The PDK used here is IHP SG13G2 with a modified .lib file: the timing, capacitance and power values were changed, while the .lef, .gds and wire RC files are unchanged. All results below are for the modified .lib, and differ from what the original PDK gives.

### src/rtl/sample_uart_tx_pkg.sv
// Shared definitions for the sample UART transmitter: FSM states, frame
// constants and the sample-to-frame packing helper.
package sample_uart_tx_pkg;

    typedef enum logic [2:0] {
        ST_IDLE,
        ST_ARM,
        ST_START,
        ST_DATA,
        ST_STOP
    } tx_state_e;

    localparam logic [3:0] HDR_DEFAULT = 4'hA;
    localparam int FRAME_BITS = 10;
    localparam int DATA_BITS  = FRAME_BITS - 2;
    localparam int BIT_CNT_W  = $clog2(DATA_BITS);

    // Two-byte frame word: header nibble, then the 12-bit zero-extended sample.
    function automatic logic [15:0] build_frame(input logic [11:0] sample,
                                                input logic [3:0]  hdr);
        return {hdr, sample};
    endfunction

endpackage

### src/rtl/sample_uart_tx_if.sv
// Sample strobe bundle from the ADC driver into the UART transmitter.
interface sample_uart_tx_if #(
    parameter int DATA_W = 12
);
    logic              sample_valid;
    logic [DATA_W-1:0] sample_data;

    modport master (output sample_valid, output sample_data);
    modport slave  (input  sample_valid, input  sample_data);
endinterface

### src/rtl/sample_uart_tx_sync_fifo.sv
// First-word-fall-through synchronous FIFO; the caller guarantees push is
// never issued when full without a same-cycle pop, and pop never when empty.
module sync_fifo #(
    parameter int WIDTH = 12,
    parameter int AW    = 3
) (
    input  logic             clk,
    input  logic             rst,
    input  logic             push,
    input  logic             pop,
    input  logic [WIDTH-1:0] din,
    output logic [WIDTH-1:0] dout,
    output logic [AW:0]      level,
    output logic             full,
    output logic             empty
);
    localparam int DEPTH = 2**AW;

    logic [WIDTH-1:0] mem [DEPTH];
    logic [AW-1:0]    wr_ptr;
    logic [AW-1:0]    rd_ptr;
    logic [AW:0]      count;

    always_ff @(posedge clk or negedge rst) begin
        if (!rst) begin
            wr_ptr <= '0;
            rd_ptr <= '0;
            count  <= '0;
        end else begin
            if (push) wr_ptr <= wr_ptr + 1'b1;
            if (pop)  rd_ptr <= rd_ptr + 1'b1;
            case ({push, pop})
                2'b10:   count <= count + 1'b1;
                2'b01:   count <= count - 1'b1;
                default: count <= count;
            endcase
        end
    end

    // Storage needs no reset: the pointers alone define what is valid.
    always_ff @(posedge clk) begin
        if (push) mem[wr_ptr] <= din;
    end

    assign dout  = mem[rd_ptr];
    assign level = count;
    assign full  = (count == DEPTH[AW:0]);
    assign empty = (count == '0);

endmodule

### src/rtl/sample_uart_tx.sv
// Buffers ADC samples and sends each one as a two-byte 8N1 frame
// (header nibble + sample) on the shared baud tick grid.
module sample_uart_tx
    import sample_uart_tx_pkg::*;
#(
    parameter int         DATA_W  = 12,
    parameter int         FIFO_AW = 3,
    parameter logic [3:0] HDR     = HDR_DEFAULT
) (
    input  logic             clk,
    input  logic             rst,
    input  logic             en,
    input  logic             baud_tick,
    sample_uart_tx_if.slave  smp,
    output logic             tx,
    output logic             busy,
    output logic [FIFO_AW:0] fifo_level,
    output logic             overflow
);
    tx_state_e              state_q, state_n;
    logic                   tx_q, tx_n;
    logic [15:0]            frame_q, frame_n;
    logic                   byte_sel_q, byte_sel_n;
    logic [BIT_CNT_W-1:0]   bit_cnt_q, bit_cnt_n;
    logic [BIT_CNT_W-1:0]   bit_cnt_inc;
    logic                   overflow_q;
    logic                   push, pop, full, empty;
    logic [DATA_W-1:0]      head;
    logic [7:0]             cur_byte;

    // A full FIFO still accepts a sample when the FSM frees a slot that cycle.
    assign push = smp.sample_valid && (!full || pop);

    sync_fifo #(
        .WIDTH (DATA_W),
        .AW    (FIFO_AW)
    ) u_fifo (
        .clk   (clk),
        .rst   (rst),
        .push  (push),
        .pop   (pop),
        .din   (smp.sample_data),
        .dout  (head),
        .level (fifo_level),
        .full  (full),
        .empty (empty)
    );

    assign cur_byte    = byte_sel_q ? frame_q[7:0] : frame_q[15:8];
    assign bit_cnt_inc = bit_cnt_q + BIT_CNT_W'(1);

    always_ff @(posedge clk or negedge rst) begin
        if (!rst) begin
            state_q    <= ST_IDLE;
            tx_q       <= 1'b1;
            frame_q    <= '0;
            byte_sel_q <= 1'b0;
            bit_cnt_q  <= '0;
            overflow_q <= 1'b0;
        end else begin
            state_q    <= state_n;
            tx_q       <= tx_n;
            frame_q    <= frame_n;
            byte_sel_q <= byte_sel_n;
            bit_cnt_q  <= bit_cnt_n;
            overflow_q <= overflow_q | (smp.sample_valid & ~push);
        end
    end

    always_comb begin
        state_n    = state_q;
        tx_n       = tx_q;
        frame_n    = frame_q;
        byte_sel_n = byte_sel_q;
        bit_cnt_n  = bit_cnt_q;
        pop        = 1'b0;
        case (state_q)
            ST_IDLE: begin
                if (en && !empty) begin
                    pop        = 1'b1;
                    frame_n    = build_frame(12'(head), HDR);
                    byte_sel_n = 1'b0;
                    state_n    = ST_ARM;
                end
            end
            ST_ARM: begin
                if (baud_tick) begin
                    tx_n    = 1'b0;
                    state_n = ST_START;
                end
            end
            ST_START: begin
                if (baud_tick) begin
                    tx_n      = cur_byte[0];
                    bit_cnt_n = '0;
                    state_n   = ST_DATA;
                end
            end
            ST_DATA: begin
                if (baud_tick) begin
                    if (bit_cnt_q == BIT_CNT_W'(DATA_BITS - 1)) begin
                        tx_n    = 1'b1;
                        state_n = ST_STOP;
                    end else begin
                        bit_cnt_n = bit_cnt_inc;
                        tx_n      = cur_byte[bit_cnt_inc];
                    end
                end
            end
            ST_STOP: begin
                // Byte 1 follows byte 0 with no idle gap between the two.
                if (baud_tick) begin
                    if (!byte_sel_q) begin
                        byte_sel_n = 1'b1;
                        tx_n       = 1'b0;
                        state_n    = ST_START;
                    end else begin
                        state_n = ST_IDLE;
                    end
                end
            end
            default: state_n = ST_IDLE;
        endcase
    end

    assign tx       = tx_q;
    assign busy     = (state_q != ST_IDLE);
    assign overflow = overflow_q;

endmodule

### src/flat_wrapper.sv
// flat-port wrapper written by rule: the top's interface ports become plain ports
module sample_uart_tx_flat import sample_uart_tx_pkg::*;
#(
    parameter int         DATA_W  = 12,
    parameter int         FIFO_AW = 3,
    parameter logic [3:0] HDR     = HDR_DEFAULT
)
  (clk, rst, en, baud_tick, tx, busy, fifo_level, overflow, smp_sample_valid, smp_sample_data);
  sample_uart_tx_if #(.DATA_W(DATA_W)) smp_i ();
  input  logic clk;
  input  logic rst;
  input  logic en;
  input  logic baud_tick;
  output logic tx;
  output logic busy;
  output logic [FIFO_AW:0] fifo_level;
  output logic overflow;
  input wire logic [$bits(smp_i.sample_valid)-1:0] smp_sample_valid;
  input wire logic [$bits(smp_i.sample_data)-1:0] smp_sample_data;
  assign smp_i.sample_valid = smp_sample_valid;
  assign smp_i.sample_data = smp_sample_data;
  sample_uart_tx #(.DATA_W(DATA_W), .FIFO_AW(FIFO_AW), .HDR(HDR)) u_core (.clk(clk), .rst(rst), .en(en), .baud_tick(baud_tick), .smp(smp_i), .tx(tx), .busy(busy), .fifo_level(fifo_level), .overflow(overflow));
endmodule
### config.mk
export PLATFORM = ihp-sg13g2
export DESIGN_NAME = sample_uart_tx_flat
export DESIGN_NICKNAME = d
export VERILOG_FILES = /design/src/rtl/sample_uart_tx_pkg.sv /design/src/rtl/sample_uart_tx_if.sv /design/src/rtl/sample_uart_tx_sync_fifo.sv /design/src/rtl/sample_uart_tx.sv /design/src/flat_wrapper.sv
export SDC_FILE = /design/constraint.sdc
export NUM_CORES = 1
export LEC_CHECK = 0
export ABC_AREA = 1
export BUFFER_PORTS_ARGS = -buffer_cell sg13g2_buf_2
export CORE_MARGIN = 22
export CORE_UTILIZATION = 45
export DETAILED_ROUTE_END_ITERATION = 7
export LIB_FILES = /design/modified/sg13g2_stdcell_typ_1p20V_25C.lib
export PLACE_DENSITY = 0.65
export SYNTH_ARGS = -nofsm -noshare
export SYNTH_HDL_FRONTEND = slang
export SYNTH_HIERARCHICAL = 1
export SYNTH_SLANG_ARGS = --single-unit
### constraint.sdc
create_clock -name clk -period 4.85 [get_ports clk]
set_clock_uncertainty 0.15 [all_clocks]
set_input_delay 1.455 -clock clk [delete_from_list [all_inputs] [get_ports clk]]
set_output_delay 1.455 -clock clk [all_outputs]
set_load 0.03 [all_outputs]
### ihp-sg13g2_excerpts/config.mk
# From ihp-sg13g2/config.mk (excerpt)
# A value set with ?= is a default, which the design's own settings replace.
export DONT_USE_CELLS += \
sg13g2_lgcp_1 \
sg13g2_sighold \
sg13g2_slgcp_1 \
sg13g2_dfrbp_2
export IO_PLACER_V ?= Metal2
export IO_PLACER_H ?= Metal3
export CORE_MARGIN ?= 17.5
export PLACE_DENSITY ?= 0.65
export MIN_ROUTING_LAYER    ?= Metal2
export MAX_ROUTING_LAYER    ?= Metal5
### ihp-sg13g2_excerpts/tech.lef
# From ihp-sg13g2/lef/sg13g2_tech.lef (excerpt)
LAYER Metal2
  TYPE ROUTING ;
  DIRECTION VERTICAL ;
  PITCH 0.48 ;
  WIDTH 0.20 ;
END Metal2
LAYER Metal3
  TYPE ROUTING ;
  DIRECTION HORIZONTAL ;
  PITCH 0.42 ;
  WIDTH 0.20 ;
END Metal3
LAYER Metal4
  TYPE ROUTING ;
  DIRECTION VERTICAL ;
  PITCH 0.48 ;
  WIDTH 0.20 ;
END Metal4
LAYER Metal5
  TYPE ROUTING ;
  DIRECTION HORIZONTAL ;
  PITCH 0.42 ;
  WIDTH 0.20 ;
END Metal5
# From ihp-sg13g2/lef/sg13g2_stdcell.lef (excerpt)
SITE CoreSite
  CLASS CORE ;
  SIZE 0.48 BY 3.78 ;
END CoreSite
### ihp-sg13g2_excerpts/setRC.tcl
# From ihp-sg13g2/setRC.tcl (excerpt)
# Resistance in kohm and capacitance in pF, per um of wire. Final timing uses extracted values instead.
set_layer_rc -layer Metal2 -resistance 2.53519E-03 -capacitance 1.69121E-04
set_layer_rc -layer Metal3 -resistance 1.54329E-03 -capacitance 1.82832E-04
set_layer_rc -layer Metal4 -resistance 6.31424E-04 -capacitance 1.66454E-04
set_layer_rc -layer Metal5 -resistance 6.84051E-04 -capacitance 8.57431E-05
set_wire_rc -signal -resistance 2.07259E-03 -capacitance 1.73072E-04
set_wire_rc -clock -resistance 2.48603E-03 -capacitance 1.44812E-04
### ihp-sg13g2_excerpts/modified/cells.lib
/* modified .lib (not the original values) */
/* An excerpt, not the whole library; the values are the modified ones that the flow read. It holds,
   for a selection of cell families, the type with the most instances after synthesis of run 1. It
   also covers part of the worst setup path after layout of run 1. Some of that path's arcs have
   their delay table, with only the index points near the path's slews and loads. The other tables
   are samples, cut to their first index points. Other cells, attributes and tables are omitted. */
/* /design/modified/sg13g2_stdcell_typ_1p20V_25C.lib (modified) */
library (sg13g2_stdcell_typ_1p20V_25C) {
  delay_model : table_lookup;
  capacitive_load_unit (1,pf);
  leakage_power_unit : "1pW";
  time_unit : "1ns";
  voltage_unit : "1V";
  nom_voltage : 1.2;
  power_lut_template (POWER_7x7ds1) {
    variable_1 : input_transition_time;
    variable_2 : total_output_net_capacitance;
  }
  lu_table_template (TIMING_DELAY_7x7ds1) {
    variable_1 : input_net_transition;
    variable_2 : total_output_net_capacitance;
  }
  power_lut_template (passive_POWER_7x1ds1) {
    variable_1 : input_transition_time;
  }
  cell (sg13g2_a21oi_1) {
    area : 9.072;
    cell_leakage_power : 131.649;
    pin (Y) {
      direction : "output";
      function : "!((A1*A2)+B1)";
      max_capacitance : 0.3;
      timing () {
        related_pin : "A1";
        timing_sense : negative_unate;
        timing_type : combinational;
        cell_rise (TIMING_DELAY_7x7ds1) {
          index_1 ("0.0186, 0.0966, 0.174");
          index_2 ("0.001, 0.0234, 0.039");
          values ( \
            "0.0778709, 0.296647, 0.446102", \
            "0.120595, 0.350529, 0.500688", \
            "0.143983, 0.39583, 0.5479" \
          );
        }
      }
    }
    pin (A1) {
      direction : "input";
      capacitance : 0.00337559;
    }
    pin (A2) {
      direction : "input";
      capacitance : 0.00341543;
    }
    pin (B1) {
      direction : "input";
      capacitance : 0.00322368;
    }
  }
  cell (sg13g2_buf_1) {
    area : 7.2576;
    pin (X) {
      direction : "output";
      function : "A";
      max_capacitance : 0.3;
      timing () {
        related_pin : "A";
        timing_sense : positive_unate;
        timing_type : combinational;
        cell_fall (TIMING_DELAY_7x7ds1) {
          index_1 ("0.0186, 0.0966, 0.174");
          index_2 ("0.001, 0.0234, 0.039");
          values ( \
            "0.0579681, 0.11868, 0.157051", \
            "0.0940294, 0.15635, 0.194794", \
            "0.115963, 0.17981, 0.218374" \
          );
        }
      }
    }
    pin (A) {
      direction : "input";
      capacitance : 0.00230866;
    }
  }
  cell (sg13g2_buf_2) {
    area : 9.072;
    pin (X) {
      direction : "output";
      function : "A";
      max_capacitance : 0.6;
      timing () {
        related_pin : "A";
        timing_sense : positive_unate;
        timing_type : combinational;
        cell_rise (TIMING_DELAY_7x7ds1) {
          index_1 ("0.0186, 0.0966");
          index_2 ("0.001, 0.0468");
          values ( \
            "0.0616751, 0.138822", \
            "0.102859, 0.181195" \
          );
        }
      }
    }
    pin (A) {
      direction : "input";
      capacitance : 0.00267165;
    }
  }
  cell (sg13g2_buf_8) {
    area : 23.5872;
    cell_leakage_power : 942.058;
    pin (X) {
      direction : "output";
      function : "A";
      max_capacitance : 2.4;
    }
    pin (A) {
      direction : "input";
      capacitance : 0.0087371;
    }
  }
  cell (sg13g2_dfrbpq_1) {
    area : 48.9888;
    cell_leakage_power : 423.728;
    pin (Q) {
      direction : "output";
      function : "IQ";
      max_capacitance : 0.3;
      timing () {
        related_pin : "CLK";
        timing_sense : non_unate;
        timing_type : rising_edge;
        cell_rise (TIMING_DELAY_7x7ds1) {
          index_1 ("0.0186, 0.0966");
          index_2 ("0.001, 0.0234");
          values ( \
            "0.140681, 0.1994", \
            "0.174495, 0.233732" \
          );
        }
      }
    }
    pin (CLK) {
      direction : "input";
      capacitance : 0.00332362;
      internal_power () {
        rise_power (passive_POWER_7x1ds1) {
          index_1 ("0.0186, 0.0966");
          values ( \
            "0.00740136, 0.00714254" \
          );
        }
      }
    }
    pin (D) {
      direction : "input";
      capacitance : 0.00170354;
    }
    pin (RESET_B) {
      direction : "input";
      capacitance : 0.00610399;
    }
    ff (IQ,IQN) {
      clear : "RESET_B'";
      clocked_on : "CLK";
      next_state : "D";
    }
  }
  cell (sg13g2_inv_1) {
    area : 5.4432;
    cell_leakage_power : 62.3732;
    pin (Y) {
      direction : "output";
      function : "!(A)";
      max_capacitance : 0.3;
    }
    pin (A) {
      direction : "input";
      capacitance : 0.00249468;
    }
  }
  cell (sg13g2_inv_2) {
    area : 7.2576;
    pin (Y) {
      direction : "output";
      function : "!(A)";
      max_capacitance : 0.6;
      timing () {
        related_pin : "A";
        timing_sense : negative_unate;
        timing_type : combinational;
        cell_rise (TIMING_DELAY_7x7ds1) {
          index_1 ("0.0186, 0.0966, 0.174");
          index_2 ("0.001, 0.0468");
          values ( \
            "0.0227099, 0.107064", \
            "0.0427526, 0.160929", \
            "0.0524847, 0.203333" \
          );
        }
      }
    }
    pin (A) {
      direction : "input";
      capacitance : 0.00493715;
    }
  }
  cell (sg13g2_mux2_1) {
    area : 18.144;
    cell_leakage_power : 347.338;
    pin (X) {
      direction : "output";
      function : "(!S*A0)+(S*A1)";
      max_capacitance : 0.3;
      timing () {
        related_pin : "A0";
        timing_sense : positive_unate;
        timing_type : combinational;
        cell_rise (TIMING_DELAY_7x7ds1) {
          index_1 ("0.0186, 0.0966");
          index_2 ("0.001, 0.0234, 0.039");
          values ( \
            "0.0738744, 0.139909, 0.181417", \
            "0.107082, 0.173428, 0.215026" \
          );
        }
      }
    }
    pin (A0) {
      direction : "input";
      capacitance : 0.00291958;
    }
    pin (A1) {
      direction : "input";
      capacitance : 0.00302884;
    }
    pin (S) {
      direction : "input";
      capacitance : 0.00530283;
    }
  }
  cell (sg13g2_nand2_1) {
    area : 7.2576;
    cell_leakage_power : 78.8082;
    pin (Y) {
      direction : "output";
      function : "!(A*B)";
      max_capacitance : 0.3;
      timing () {
        related_pin : "A";
        timing_sense : negative_unate;
        timing_type : combinational;
        cell_fall (TIMING_DELAY_7x7ds1) {
          index_1 ("0.174, 0.3294");
          index_2 ("0.001, 0.0234");
          values ( \
            "0.0585377, 0.179066", \
            "0.0741673, 0.228868" \
          );
        }
      }
      internal_power () {
        related_pin : "B";
        rise_power (POWER_7x7ds1) {
          index_1 ("0.0186, 0.0966, 0.174");
          index_2 ("0.001, 0.0234, 0.039");
          values ( \
            "0.00214833, 0.00231082, 0.00228364", \
            "0.00198032, 0.00216089, 0.00216662", \
            "0.00210844, 0.00209298, 0.00213385" \
          );
        }
      }
    }
    pin (A) {
      direction : "input";
      capacitance : 0.00297251;
    }
    pin (B) {
      direction : "input";
      capacitance : 0.00306746;
    }
  }
  cell (sg13g2_nor2_1) {
    area : 7.2576;
    cell_leakage_power : 82.0943;
    pin (Y) {
      direction : "output";
      function : "!(A+B)";
      max_capacitance : 0.3;
    }
    pin (A) {
      direction : "input";
      capacitance : 0.00386166;
    }
    pin (B) {
      direction : "input";
      capacitance : 0.00370721;
    }
  }
  cell (sg13g2_nor2b_1) {
    area : 9.072;
    pin (Y) {
      direction : "output";
      function : "!(A+!B_N)";
      max_capacitance : 0.3;
      timing () {
        related_pin : "B_N";
        timing_sense : positive_unate;
        timing_type : combinational;
        cell_rise (TIMING_DELAY_7x7ds1) {
          index_1 ("0.0186, 0.0966, 0.174");
          index_2 ("0.001, 0.0234, 0.039");
          values ( \
            "0.0668583, 0.188975, 0.272484", \
            "0.098049, 0.220396, 0.304162", \
            "0.1181, 0.240615, 0.324351" \
          );
        }
      }
    }
    pin (A) {
      direction : "input";
      capacitance : 0.00371282;
    }
    pin (B_N) {
      direction : "input";
      capacitance : 0.00287773;
    }
  }
  cell (sg13g2_o21ai_1) {
    area : 9.072;
    cell_leakage_power : 191.226;
    pin (Y) {
      direction : "output";
      function : "!((A1+A2)*B1)";
      max_capacitance : 0.3;
      timing () {
        related_pin : "A2";
        timing_sense : negative_unate;
        timing_type : combinational;
        cell_rise (TIMING_DELAY_7x7ds1) {
          index_1 ("0.0966, 0.174");
          index_2 ("0.001, 0.0234, 0.039");
          values ( \
            "0.114267, 0.32759, 0.467631", \
            "0.141105, 0.372834, 0.513444" \
          );
        }
      }
      internal_power () {
        related_pin : "B1";
        rise_power (POWER_7x7ds1) {
          index_1 ("0.0186, 0.0966, 0.174");
          index_2 ("0.001, 0.0234, 0.039");
          values ( \
            "0.0017434, 0.00227209, 0.00226424", \
            "0.00158552, 0.00202911, 0.00206923", \
            "0.00173816, 0.0018802, 0.00202057" \
          );
        }
      }
    }
    pin (A1) {
      direction : "input";
      capacitance : 0.00374242;
    }
    pin (A2) {
      direction : "input";
      capacitance : 0.00370807;
    }
    pin (B1) {
      direction : "input";
      capacitance : 0.00356269;
    }
  }
  cell (sg13g2_tiehi) {
    area : 7.2576;
    cell_leakage_power : 59.8081;
    pin (L_HI) {
      direction : "output";
      function : "1";
    }
  }
  cell (sg13g2_xnor2_1) {
    area : 14.5152;
    cell_leakage_power : 262.935;
    pin (Y) {
      direction : "output";
      function : "!(A^B)";
      max_capacitance : 0.3;
      timing () {
        related_pin : "A";
        timing_sense : non_unate;
        timing_type : combinational;
        cell_rise (TIMING_DELAY_7x7ds1) {
          index_1 ("0.0186, 0.0966");
          index_2 ("0.001, 0.0234, 0.039");
          values ( \
            "0.0685391, 0.234883, 0.348197", \
            "0.103242, 0.275415, 0.389188" \
          );
        }
      }
    }
    pin (A) {
      direction : "input";
      capacitance : 0.00539692;
    }
    pin (B) {
      direction : "input";
      capacitance : 0.00488478;
    }
  }
}
Results with the modified .lib:
[Yosys cells after proc, flatten, opt, wreduce, memory -nomap -nowiden]
Memories as Yosys holds them, arrays and structs flattened. A register that Yosys moved wholly into a read port is not among the register bits.
Cells that the tools add are included.
Storage, ports and cells
  register bits: 32
  bits in writable memories: 96
  input bits: 17
  output and inout port bits: 7
  word-level logic and storage cells: 83
  memories: 1
Memory list
  u_core.u_fifo.mem: words 8, bits a word 12, read ports 1, clocked after memory_dff 1, wr ports 1, line sample_uart_tx_sync_fifo.sv:19  | logic [WIDTH-1:0] mem [DEPTH];
Operators by class
  add/subtract/negate cells: 5
  order comparisons: 1
  equal/unequal tests: 16
  multiplexer cells: 30
  bitwise logic cells: 3
  reductions and logical operators: 18
Operator list (count)
  3-bit two-way mux: 9
  3-bit case mux with 5 select lines: 1
  1-bit two-way mux: 13
  2-bit != test (second input constant): 6
  6-bit AND reduction: 2
  3-bit by 1-bit adder with 3-bit output (second input constant): 3
  8-bit two-way mux: 1
  4-bit case mux with 2 select lines: 1
  3-bit by 2-bit equality test with 1-bit output (second input constant): 2
  3-bit equality test (second input constant): 2
  3-bit case mux with 2 select lines: 1
  2-bit nonzero test: 3
  4-bit by 1-bit adder with 4-bit output (second input constant): 1
  4-bit equality test (second input constant): 1
  4-bit zero test: 1
  3-bit by 4-bit < comparator with 1-bit output (second input constant): 1
  2-bit by 1-bit != test with 1-bit output (second input constant): 2
  1-bit case mux with 4 select lines: 1
  4-bit AND reduction: 1
  4-bit nonzero test: 1
  4-bit by 1-bit subtractor with 4-bit output (second input constant): 1
  1-bit binary-select mux with 3-bit select: 1
  3-bit by 1-bit equality test with 1-bit output (second input constant): 1
  1-bit zero test: 3
  other kinds (13): 14

[Logic depth before layout (Yosys ltp)]
Gate-level depths: netlist of run 1.
  word-level depth: 10
  gate-level depth with buffers: 17
  depth with buffers taken out: 16

[Modules after synthesis]
Netlist of run 1, hierarchy kept.
Modules (own cells, without submodules)
  sync_fifo: instances 1, cells each 589, area an instance 9489.3 um2
  sample_uart_tx: instances 1, cells each 133, area an instance 2072.0 um2

[Worst setup path after synthesis of run 1]
No wires, ideal clock.
  path type: input-to-reg
  from: input en
  to: memory u_core.u_fifo.mem[3][4]
  setup time: 0.122 ns
  arrival: 2.411 ns
  path slack: 2.167 ns
  stages on the path: 10
  path through: nand3_1 > buf_4 > nand2_1 > nor2b_1 > inv_8 > nor2_2 > nand2b_2 > buf_4 > buf_8 > o21ai_1
On the way
  longest elaborated chain between the ends: 7
Ends and longest elaborated chain
  from (decl): line flat_wrapper.sv:12  | input logic en;
  1-bit logical AND: line sample_uart_tx.sv:79  | if (en && !empty) begin
  1-bit two-way mux: line sample_uart_tx.sv:79
  1-bit two-way mux: line sample_uart_tx.sv:77  | case (state_q)
  1-bit logical OR: line sample_uart_tx.sv:32  | assign push = smp.sample_valid && (!full || pop);
  1-bit logical AND: line sample_uart_tx.sv:32
  via u_core.push: line sample_uart_tx.sv:27  | logic push, pop, full, empty;
  1-bit two-way mux: line sample_uart_tx_sync_fifo.sv:42  | if (push) mem[wr_ptr] <= din;
  1-bit two-way mux (implied by the code): line sample_uart_tx_sync_fifo.sv:42
  to (decl): line sample_uart_tx_sync_fifo.sv:19
The timed path passes the listed nets, and every way through them passes these cells.

[Final worst setup path of run 1]
  from: input en
  to: memory u_core.u_fifo.mem[6][9]
The elaborated chain is that of the path after synthesis.

[Cells and area after synthesis of run 1, for the excerpt's cell types]
Cells by type
  nand2_1: count 158, area of all instances 1146.7 um2
  dfrbpq_1: count 128, area of all instances 6270.6 um2
  o21ai_1: count 118, area of all instances 1070.5 um2
  nor2_1: count 72, area of all instances 522.5 um2
  inv_1: count 56, area of all instances 304.8 um2
  nor2b_1: count 22, area of all instances 199.6 um2
  buf_8: count 19, area of all instances 448.2 um2
  mux2_1: count 13, area of all instances 235.9 um2
  buf_2: count 7, area of all instances 63.5 um2
  inv_2: count 5, area of all instances 36.3 um2
  a21oi_1: count 3, area of all instances 27.2 um2
  xnor2_1: count 2, area of all instances 29.0 um2
  buf_1: count 1, area of all instances 7.3 um2
  tiehi: count 1, area of all instances 7.3 um2
  types not in the excerpt (13): count 117, area of all instances 1192.1 um2
  all cells: count 722, area of all instances 11561.4 um2

[Slew, load and delay along the final worst setup path of run 1]
With extracted wires. A load is pins plus wire; the timer also models wire resistance, so a delay can differ from the table's value at that load.
Start of the path
  path type: input-to-reg
  input arrival: 1.4550 ns
Arcs
  buf_2: arc A -> X, transitions rise -> rise, input wire delay 0.0000 ns, input slew 0.0001 ns, output load 0.0106 pF, cell delay 0.0679 ns, output arrival 1.5230 ns
  nand3_1: arc B -> Y, transitions rise -> fall, input wire delay 0.0001 ns, input slew 0.0348 ns, output load 0.0361 pF, cell delay 0.2414 ns, output arrival 1.7644 ns
  nand2_1: arc A -> Y, transitions fall -> rise, input wire delay 0.0004 ns, input slew 0.2784 ns, output load 0.0084 pF, cell delay 0.0960 ns, output arrival 1.8608 ns
  nor2b_1: arc B_N -> Y, transitions rise -> rise, input wire delay 0.0001 ns, input slew 0.0775 ns, output load 0.0309 pF, cell delay 0.2528 ns, output arrival 2.1137 ns
  nand2_1: arc A -> Y, transitions rise -> fall, input wire delay 0.0004 ns, input slew 0.2468 ns, output load 0.0138 pF, cell delay 0.1438 ns, output arrival 2.2579 ns
  inv_2: arc A -> Y, transitions fall -> rise, input wire delay 0.0001 ns, input slew 0.1144 ns, output load 0.0202 pF, cell delay 0.0976 ns, output arrival 2.3556 ns
  nand2_2: arc B -> Y, transitions rise -> fall, input wire delay 0.0002 ns, input slew 0.0802 ns, output load 0.0175 pF, cell delay 0.0819 ns, output arrival 2.4376 ns
  buf_1: arc A -> X, transitions fall -> fall, input wire delay 0.0002 ns, input slew 0.0649 ns, output load 0.0257 pF, cell delay 0.1465 ns, output arrival 2.5842 ns
  buf_1: arc A -> X, transitions fall -> fall, input wire delay 0.0002 ns, input slew 0.0942 ns, output load 0.0203 pF, cell delay 0.1464 ns, output arrival 2.7309 ns
  buf_1: arc A -> X, transitions fall -> fall, input wire delay 0.0002 ns, input slew 0.0789 ns, output load 0.0265 pF, cell delay 0.1551 ns, output arrival 2.8861 ns
  buf_1: arc A -> X, transitions fall -> fall, input wire delay 0.0004 ns, input slew 0.0972 ns, output load 0.0295 pF, cell delay 0.1714 ns, output arrival 3.0580 ns
  o21ai_1: arc A2 -> Y, transitions fall -> rise, input wire delay 0.0001 ns, input slew 0.1072 ns, output load 0.0026 pF, cell delay 0.1337 ns, output arrival 3.1918 ns
At the end point
  arrival: 3.1918 ns
  required time: 4.9878 ns
  path slack: 1.7960 ns

Results with the modified .lib:
==> impl_metrics.ini, run 1 <==
[status]
outcome = finished with violations
violations = fanout limit

[synth]
ys.flop_type = dfrbpq_1
synthMuxAreaShare = 0.02040
synth_compound_area_frac = 0.09495
ys_warn_count = 5
syn_area_um2 = 11560
synth.ff_latch_count = 128
synth-xor-area-share = 0.005022
synth-simple-area-share = 0.2503
synthCells = 722
synth.avg_cell_area_um2 = 16.01
synth.distinct_cells = 27
synth_comb_area_leader = simple AND/OR/NAND/NOR gates
seq_area_frac_synth = 0.5424

[worst_setup_path]
crit_start = en
r2r-start = u_core/u_fifo/level[2]
crit_buf_inv = 6
path_delay_family = simple AND/OR/NAND/NOR gates
worst_ep_required_time_ns = 4.99
r2r_end = u_core/u_fifo/mem[6][9]
crit_path_end = u_core/u_fifo/mem[6][9]
worst_path_max_delay_cell = nor2b_1
path_depth = 12
r2r_slack_ns = 2.44
critPathMaxFanout = 7
crit_path_end_kind = flip-flop
worstSetupPathType = in -> reg
crit_path_start_kind = input pin
critPathMaxStageDelay_ns = 0.25
path_cells = buf_2, nand3_1, nand2_1, nor2b_1, nand2_1, inv_2, nand2_2, buf_1, buf_1, buf_1, buf_1, o21ai_1
worst_ep_arrival_time_ns = 3.19
cpMostUsedCell = buf_1
reg2regPathDepth = 15

[global_route]
grt_max_degree = 17
grt_overflow = 0
grt_pass1_wl_um = 31870
grt_pass1_vias = 5086
grtUsageTotal = 0.06639
antenna_found_initial = 0

[timing]
tightest_slew_ns = 0.2961
slew_headroom = 0.8819
min_period_ns = 3.054
fin_setup_tns_ns = 0
timing.final.crit_share = 0.6297
rsz0062_at_grt = no
drv_fanout = 1
finalSetupViolCount = 0
hold_viol_final = 0
slew_viol_final = 0
max_freq_mhz = 327.4

[power_and_ir_drop]
leakage_uw = 0.8451
peakVddDrop_uv = 3932
power.density_nw_per_um2 = 316.4
total_power_uw = 4332

[floorplan]
rows = 42
coreArea_um2 = 25380
taps = 0
die_h_um = 204.3
dieArea_um2 = 41730
ioPinCount = 24
fp.dieW_um = 204.3
start_util = 0.4556

[cells_and_area]
synthToLayoutAreaGrowth_pct = 18.42
drive_gt1_frac = 0.1096
multi_input_area_um2 = 4286
num_antenna_cells = 0
register_area_um2 = 6271
final_cell_area_um2 = 13690
fillCellCount = 1426
num-nets-final = 922

[drt]
drt_pass1_iterations = 4
drc = 0
drtIter0Drc = 189
drt-wirelength-per-cell_um = 22.16
vias = 4945
metal3WireLength_um = 9730
ant_nets = 0
route.final.wire_length_um = 20010
via_per_inst = 5.476
wl_metal2_um = 9976
wl_metal4_um = 305

[flow_run]
max_cap_viol_count = 0

[clock_network]
clock_latency_ns = 0.42
htreeDepth = 5
path_clk_slew_ns = 0.03
cts_made_buffers = 49
root_buffer = buf_8
clock_path_buffers = 3
cts_hold_buf = 0
cts_tree = built
post_cts_resized = 0
postCtsSetupRepairBufs = 0
clock-sinks = 128

[placed_design]
place_congestion = 0.4982
dpl_cell_area_um2 = 12190
port_buffers = 23
dp_hpwl_um = 14820

[hold_path]
hold_class = reg -> reg
hold_start = u_core/tx
-- synth_stat cells, drive strengths merged (3+ instances only) --
cell / number / area share
o21ai: 118 / 0.093
nand3: 28 / 0.022
nand2b: 15 / 0.012
nor4: 8 / 0.0075
inv: 63 / 0.033
nor2: 77 / 0.050
mux2: 13 / 0.020
nor3: 36 / 0.029
nor2b: 23 / 0.018
nand2: 170 / 0.11
dfrbpq: 128 / 0.54
buf: 34 / 0.054
a21oi: 3 / 0.0024
-- worst register-to-register path, stage delays in order (launching register included) --
cell      delay, ns
dfrbpq_1       0.19
inv_1          0.09
nand3_1        0.08
nor2_1         0.06
inv_1          0.05
nand3_1        0.24
nand2_1        0.10
nor2b_1        0.25
nand2_1        0.14
inv_2          0.10
nand2_2        0.08
buf_1          0.15
buf_1          0.15
buf_1          0.16
buf_1          0.17
o21ai_1        0.13
-- routing by layer --
metal,GRT usage,share of wire,vias up
Metal5,0,0,-
Metal4,0.001064,0.015,0
Metal3,0.1186,0.49,48
Metal2,0.1488,0.50,2188
Metal1,-,-,2709
-- logic make-up (layout without fill, tap and decap cells) --
family | Yosys count | in the layout
and+or+nand+nor | 358 | 358
DFF | 128 | 128
AOI/OAI and AO/OA | 121 | 121
buffers and inverters | 97 | 183
muxes | 13 | 13
xor gates and xnor gates | 4 | 4
other | 1 | 96
-- sequential cells by signal, summed over array words and instances, names as in the netlist --
| signal | cells |
|---|---|
| u_core/tx | 1 |
| u_core/bit_cnt_q | 3 |
| u_core/u_fifo/level | 4 |
| u_core/overflow | 1 |
| u_core/u_fifo/rd_ptr | 3 |
| u_core/u_fifo/wr_ptr | 3 |
| u_core/byte_sel_q | 1 |
| u_core/frame_q | 13 |
| u_core/state_q | 3 |
| u_core/u_fifo/mem | 96 |
-- area by class of cell --
cell class	count	share of cell area
Tie cell	96	0.05089
Timing Repair Buffer	71	0.04068
Inverter	63	0.02756
Multi-Input combinational cell	496	0.3130
Clock buffer	49	0.1099
Sequential cell	128	0.4580
-- layout by cell type (no fill, tap or decap) --
master and count:
tiehi 96, nor2b_1 22, xor2_1 2, inv_2 5, nor3_1 35, inv_1 56
buf_2 23, nand4_1 1, nand2b_1 14, nand2_1 158, nand2b_2 1, a21oi_1 3
nand2_2 12, nor2b_2 1, nor4_1 8, buf_1 48, xnor2_1 2, o21ai_1 118
nor3_2 1, nor2_1 72, buf_8 33, nor2_2 5, dfrbpq_1 128, mux2_1 13
nand3_1 28, buf_16 16, inv_8 2
-- worst min path at each step --
stage	to	slack (ns)	depth (start not counted)
after global routing	u_core/tx	0.13	2
after CTS	u_core/tx	0.12	2
after global placement	u_core/tx	0.11	2
after detailed placement	u_core/tx	0.11	2
final	u_core/tx	0.12	2
after floorplan	u_core/tx	0.09	2
-- through the flow --
stage / hold slack (ns) / cells / util / setup WS [ns]
after detailed placement: 0.1150 / 854 / 0.4803 / 1.380
after global placement: 0.1141 / 854 / 0.4803 / 1.421
final: 0.1213 / 903 / 0.5395 / 1.796
after CTS: 0.1241 / 903 / 0.5395 / 1.799
after global routing: 0.1317 / 903 / 0.5395 / 1.624
after floorplan: 0.09173 / 817 / - / 2.167
-- report_power, final --
part           internal, µW  switching (µW)  total [µW]
clock network          1170             413        1590
registers              1400             192        1590
logic                   458             696        1150
total                  3030            1300        4330
Power figures use the tool's default switching activity.
==> inputs of run 2 (changes only) <==
--- a/config.mk
+++ b/config.mk
@@ -5,7 +5,7 @@
 export SDC_FILE = /design/constraint.sdc
 export NUM_CORES = 1
 export LEC_CHECK = 0
-export ABC_AREA = 1
+export ABC_AREA = 0
 export BUFFER_PORTS_ARGS = -buffer_cell sg13g2_buf_2
 export CORE_MARGIN = 22
 export CORE_UTILIZATION = 45
==> constraint.sdc (replaced) <==
create_clock -name clk -period 2.9 [get_ports clk]
set_clock_uncertainty 0.15 [all_clocks]
set_input_delay 0.87 -clock clk [delete_from_list [all_inputs] [get_ports clk]]
set_output_delay 0.87 -clock clk [all_outputs]
set_load 0.03 [all_outputs]
Results with the modified .lib:
==> impl_metrics.ini, run 2 <==
[worst_setup_path]
r2r_slack_ns = 0.77
crit_path_end_kind = flip-flop
r2r_end = u_core/u_fifo/mem[7][9]
crit_path_start_kind = input pin
worstSetupPathType = in -> reg
crit_path_end = u_core/u_fifo/mem[7][9]
worst_ep_required_time_ns = 3.06
critPathMaxFanout = 7
worst_ep_arrival_time_ns = 2.43
crit_start = en
reg2regPathDepth = 8
r2r-start = u_core/state_q[0]

[timing]
timing.final.ws_setup_ns = 0.6244
min_period_ns = 2.276
tightest_slew_ns = 0.4678
timing.final.crit_share = 0.7847
max_freq_mhz = 439.5
slew_viol_final = 0
rsz0062_at_grt = no
drv_fanout = 1
slew_headroom = 0.8134
hold_viol_final = 0
finalSetupViolCount = 0
fin_setup_tns_ns = 0

[synth]
synthCells = 426
post-synth-top-count-cell = dfrbpq_1
synthTopCellsByCount = dfrbpq_1 (128), mux2_1 (126), mux4_1 (24)
synth.distinct_cells = 36
yosys.area.top_type_share = 0.5631
ys_warn_count = 5
seq_area_frac_synth = 0.5631
synth.ff_latch_count = 128
syn_area_um2 = 11130
synth_top_area_cell = dfrbpq_1
ys.flop_type = dfrbpq_1
synth.avg_cell_area_um2 = 26.14
synth_area_leaders = dfrbpq_1 (56%), mux2_1 (21%), mux4_1 (8.2%)

[power_and_ir_drop]
leakage_uw = 0.8503
peakVddDrop_uv = 5904
power.density_nw_per_um2 = 544.1

[cells_and_area]
num-nets-final = 604
layout_common_cells = dfrbpq_1 (128), mux2_1 (126), tiehi (96), buf_8 (35), buf_2 (27)
num_antenna_cells = 0
synthToLayoutAreaGrowth_pct = 18.62
fillCellCount = 1220
layout_commonest_cell = dfrbpq_1
top_register = u_core/u_fifo/mem
drive_gt1_frac = 0.1487
largest_reg_flops = 96
multi_input_area_um2 = 4173
register_area_um2 = 6271

[clock_network]
root_buffer = buf_8
path_clk_slew_ns = 0.03
htreeDepth = 5
cts_tree = built
clock_latency_ns = 0.42
cts_made_buffers = 49
cts_hold_buf = 0
clock_path_buffers = 3
post_cts_resized = 0
postCtsSetupRepairBufs = 0
clock-sinks = 128

[drt]
drtIter0Drc = 133
ant_nets = 0
via_per_inst = 5.913
drt-wirelength-per-cell_um = 28.74
route.final.wire_length_um = 16810
drt_pass1_iterations = 4
vias = 3459
drc = 0

[floorplan]
start_util = 0.4577
coreArea_um2 = 24330
ioPinCount = 24
dieArea_um2 = 40520
die_h_um = 201.3
rows = 41
fp.dieW_um = 201.3
taps = 0

[hold_path]
hold_class = reg -> reg
hold_start = u_core/frame_q[13]

[global_route]
antenna_found_initial = 0
grt_pass1_wl_um = 26480
grtUsageTotal = 0.05906
grt_overflow = 0
grt_pass1_vias = 3901
grt_max_degree = 17

[placed_design]
port_buffers = 23
place_congestion = 0.4696
dp_hpwl_um = 12180
preCtsSetupSlack_ns = 0.2318

[flow_run]
max_cap_viol_count = 0

[status]
violations = fanout limit
outcome = finished with violations
## run 2: stage by stage
stage	total power [µW]	cells	utilization	hold slack [ns]	instance area [µm²]
after CTS	7248	585	0.5430	0.1081	13210
after detailed placement	4580	536	0.4812	0.1014	11700
after floorplan	4271	521	-	0.08675	11820
final	7187	585	0.5430	0.1062	13210
after global placement	4542	536	0.4812	0.09420	11700
after global routing	7537	585	0.5430	0.1208	13210
## run 2: layer usage
metal	GRT usage	routed length (µm)	up-vias
Metal1	-	-	1880
Metal2	0.1432	9128	1559
Metal3	0.09797	7600	20
Metal4	0	82	0
Metal5	0	0	-
## run 2: worst min path at each step
stage,endpoint,slack (ns),cells after the start
2_1_floorplan,u_core/frame_q[13],0.09,1
3_3_place_gp,u_core/overflow,0.09,1
3_5_place_dp,u_core/frame_q[13],0.10,1
4_1_cts,u_core/frame_q[13],0.11,1
5_1_grt,u_core/frame_q[13],0.12,1
6_report,u_core/frame_q[13],0.11,1
## run 2: final cells by class
type	count	area share
Multi-Input combinational cell	245	0.3159
Inverter	12	0.006319
Sequential cell	128	0.4747
Clock buffer	49	0.1139
Timing Repair Buffer	55	0.03640
Tie cell	96	0.05275
## run 2: kinds of logic after synthesis
kind of cell              after synthesis  share of synthesized area
xor gates and xnor gates                9                    0.01173
other                                   1                  0.0006518
DFF                                   128                     0.5631
and+or+nand+nor                        61                    0.05117
AOI/OAI and AO/OA                      23                    0.02084
buffers and inverters                  52                    0.06143
muxes                                 152                     0.2910
## run 2: report_power, final
part / total, µW / internal, µW / switching (µW)
logic: 1780 / 1140 / 642
registers: 2760 / 2380 / 377
clock network: 2640 / 1960 / 680
total: 7190 / 5490 / 1700
## run 2: critical path, stage by stage
cell      delay (ns)
buf_2           0.07
nand3b_1        0.10
nand2b_1        0.11
a21oi_1         0.40
nand3_1         0.25
or2_1           0.28
buf_2           0.20
mux2_1          0.15
==> inputs of run 3 (changes only) <==
--- a/config.mk
+++ b/config.mk
@@ -11,7 +11,7 @@
 export CORE_UTILIZATION = 45
 export DETAILED_ROUTE_END_ITERATION = 7
 export LIB_FILES = /design/modified/sg13g2_stdcell_typ_1p20V_25C.lib
-export PLACE_DENSITY = 0.65
+export PLACE_DENSITY = 0.68
 export SYNTH_ARGS = -nofsm -noshare
 export SYNTH_HDL_FRONTEND = slang
 export SYNTH_HIERARCHICAL = 1
==> constraint.sdc (replaced) <==
create_clock -name clk -period 1.85 [get_ports clk]
set_clock_uncertainty 0.15 [all_clocks]
set_input_delay 0.555 -clock clk [delete_from_list [all_inputs] [get_ports clk]]
set_output_delay 0.555 -clock clk [all_outputs]
set_load 0.03 [all_outputs]
Results with the modified .lib:
==> impl_metrics.ini, run 3 (synthesis gave the netlist of run 2 again) <==
[worst_setup_path]
worst_path_max_delay_cell = dfrbpq_1
crit_path_end_kind = flip-flop
worstSetupPathType = reg -> reg
path_cells = nor2_2, nand3b_1, nand2b_1, a21oi_2, buf_8, nand3b_1, nor2_1, buf_2, mux2_1
r2r-start = u_core/state_q[1]
critPathMaxStageDelay_ns = 0.22
critPathMaxFanout = 7
worst_ep_required_time_ns = 2.01
crit_buf_inv = 2
crit_start = u_core/state_q[1]
crit_path_start_kind = flip-flop
r2r_slack_ns = 0.13
worst_ep_arrival_time_ns = 1.88
path_delay_family = simple AND/OR/NAND/NOR gates
cpMostUsedCell = nand3b_1

[drt]
via_per_inst = 5.884
vias = 3548
drc = 0
route.final.wire_length_um = 16660
drt_pass1_iterations = 4
ant_nets = 0
drt-wirelength-per-cell_um = 27.64
drtIter0Drc = 148

[cells_and_area]
post-route-util = 0.5552
register_area_um2 = 6271
synthToLayoutAreaGrowth_pct = 21.30
num_antenna_cells = 0
num-nets-final = 622
fillCellCount = 1221
largest_reg_flops = 96
multi_input_area_um2 = 4193
layout_commonest_cell = dfrbpq_1
top_register = u_core/u_fifo/mem
stdcell_count = 603
drive_gt1_frac = 0.1758
layout_common_cells = dfrbpq_1 (128), mux2_1 (126), tiehi (96), buf_8 (42), buf_2 (33)

[status]
violations = fanout limit
outcome = finished with violations

[clock_network]
htreeDepth = 5
clock_path_buffers = 3
root_buffer = buf_8
clock-sinks = 128
cts_hold_buf = 0
clock_latency_ns = 0.41
cts_made_buffers = 49
cts_tree = built
path_clk_slew_ns = 0.03

[floorplan]
taps = 0
rows = 41
start_util = 0.4577
ioPinCount = 24
dieArea_um2 = 40520
fp.dieW_um = 201.3
die_h_um = 201.3
coreArea_um2 = 24330

[power_and_ir_drop]
power.density_nw_per_um2 = 842.2
leakage_uw = 0.8353
peakVddDrop_uv = 10500
switchingPower_uw = 2680
p_clk_frac = 0.364
seqPwrFrac = 0.378
total_power_uw = 11380
power.internal_uw = 8695
swShare = 0.2356
p_comb_frac = 0.258

[timing]
max_freq_mhz = 580.3
min_period_ns = 1.723
whs_ns = 0.1031
slew_viol_final = 0
drv_fanout = 1
timing.final.crit_share = 0.9315
timing.final.ws_setup_ns = 0.1268
hold_viol_final = 0
tightest_slew_ns = 0.3003
slew_headroom = 0.8802
finalSetupViolCount = 0

[placed_design]
port_buffers = 23
placed_cells = 553
place_congestion = 0.4647
preCtsSetupSlack_ns = -0.1264
dp_hpwl_um = 11690

[global_route]
grtUsageTotal = 0.05845
antenna_found_initial = 0
grt_overflow = 0
grt_max_degree = 17
grt_pass1_vias = 4007
grt_pass1_wl_um = 26450

[hold_path]
hold_class = reg -> reg
hold_start = u_core/frame_q[13]

[flow_run]
max_cap_viol_count = 0
## run 3: area by class of cell
class | instances | share of cell area
clock buffers | 49 | 0.1114
inverters | 12 | 0.006179
multi-input cells | 245 | 0.3105
flip-flops and latches | 128 | 0.4643
tie cells | 96 | 0.05159
repair buffers | 73 | 0.05615
## run 3: final timing paths
path / end / cells past startpoint
setup / recovery: u_core/u_fifo/mem[6][9] / 9
min in group asynchronous: u_core/frame_q[11] / 2
max in group asynchronous: u_core/bit_cnt_q[0] / 2
hold reg to reg: u_core/frame_q[13] / 1
setup reg to reg: u_core/u_fifo/mem[6][9] / 9
hold / removal: u_core/frame_q[13] / 1
## run 3: worst register-to-register path, delay by kind of cell (launching register included)
kind                   cells  stage delay (ns)
AOI/OAI and AO/OA          1             0.17
buffers and inverters      2             0.29
and+or+nand+nor            5             0.62
muxes                      1             0.17
DFF                        1             0.22
## run 3: metrics by stage
step / area, µm² / setup TNS (ns)
floorplan: 11840 / -1.208
global placement: 11970 / -7.044
detailed placement: 11970 / -8.588
CTS: 13470 / 0
global route: 13510 / -0.001860
finish: 13510 / 0
## run 3: routing by layer
metal   vias up  track usage  wire (µm)
Metal5        -            0          0
Metal4        0            0        165
Metal3       30      0.09391       7437
Metal2     1592       0.1456       9061
Metal1     1926            -          -
## run 3: power by group through the flow
stage / Combinational, µW / Sequential [µW] / Clock [µW]
floorplan: 2580 / 4120 / 0
global placement: 2900 / 4290 / 0
detailed placement: 2940 / 4330 / 0
CTS: 2960 / 4310 / 4190
global route: 3180 / 4410 / 4320
finish: 2940 / 4300 / 4140
## run 3: what timing repair did
action | CTS | global route
setup buffers | 0 | 1
resized for setup | 0 | 2
endpoints found under the setup margin | 0 | 68
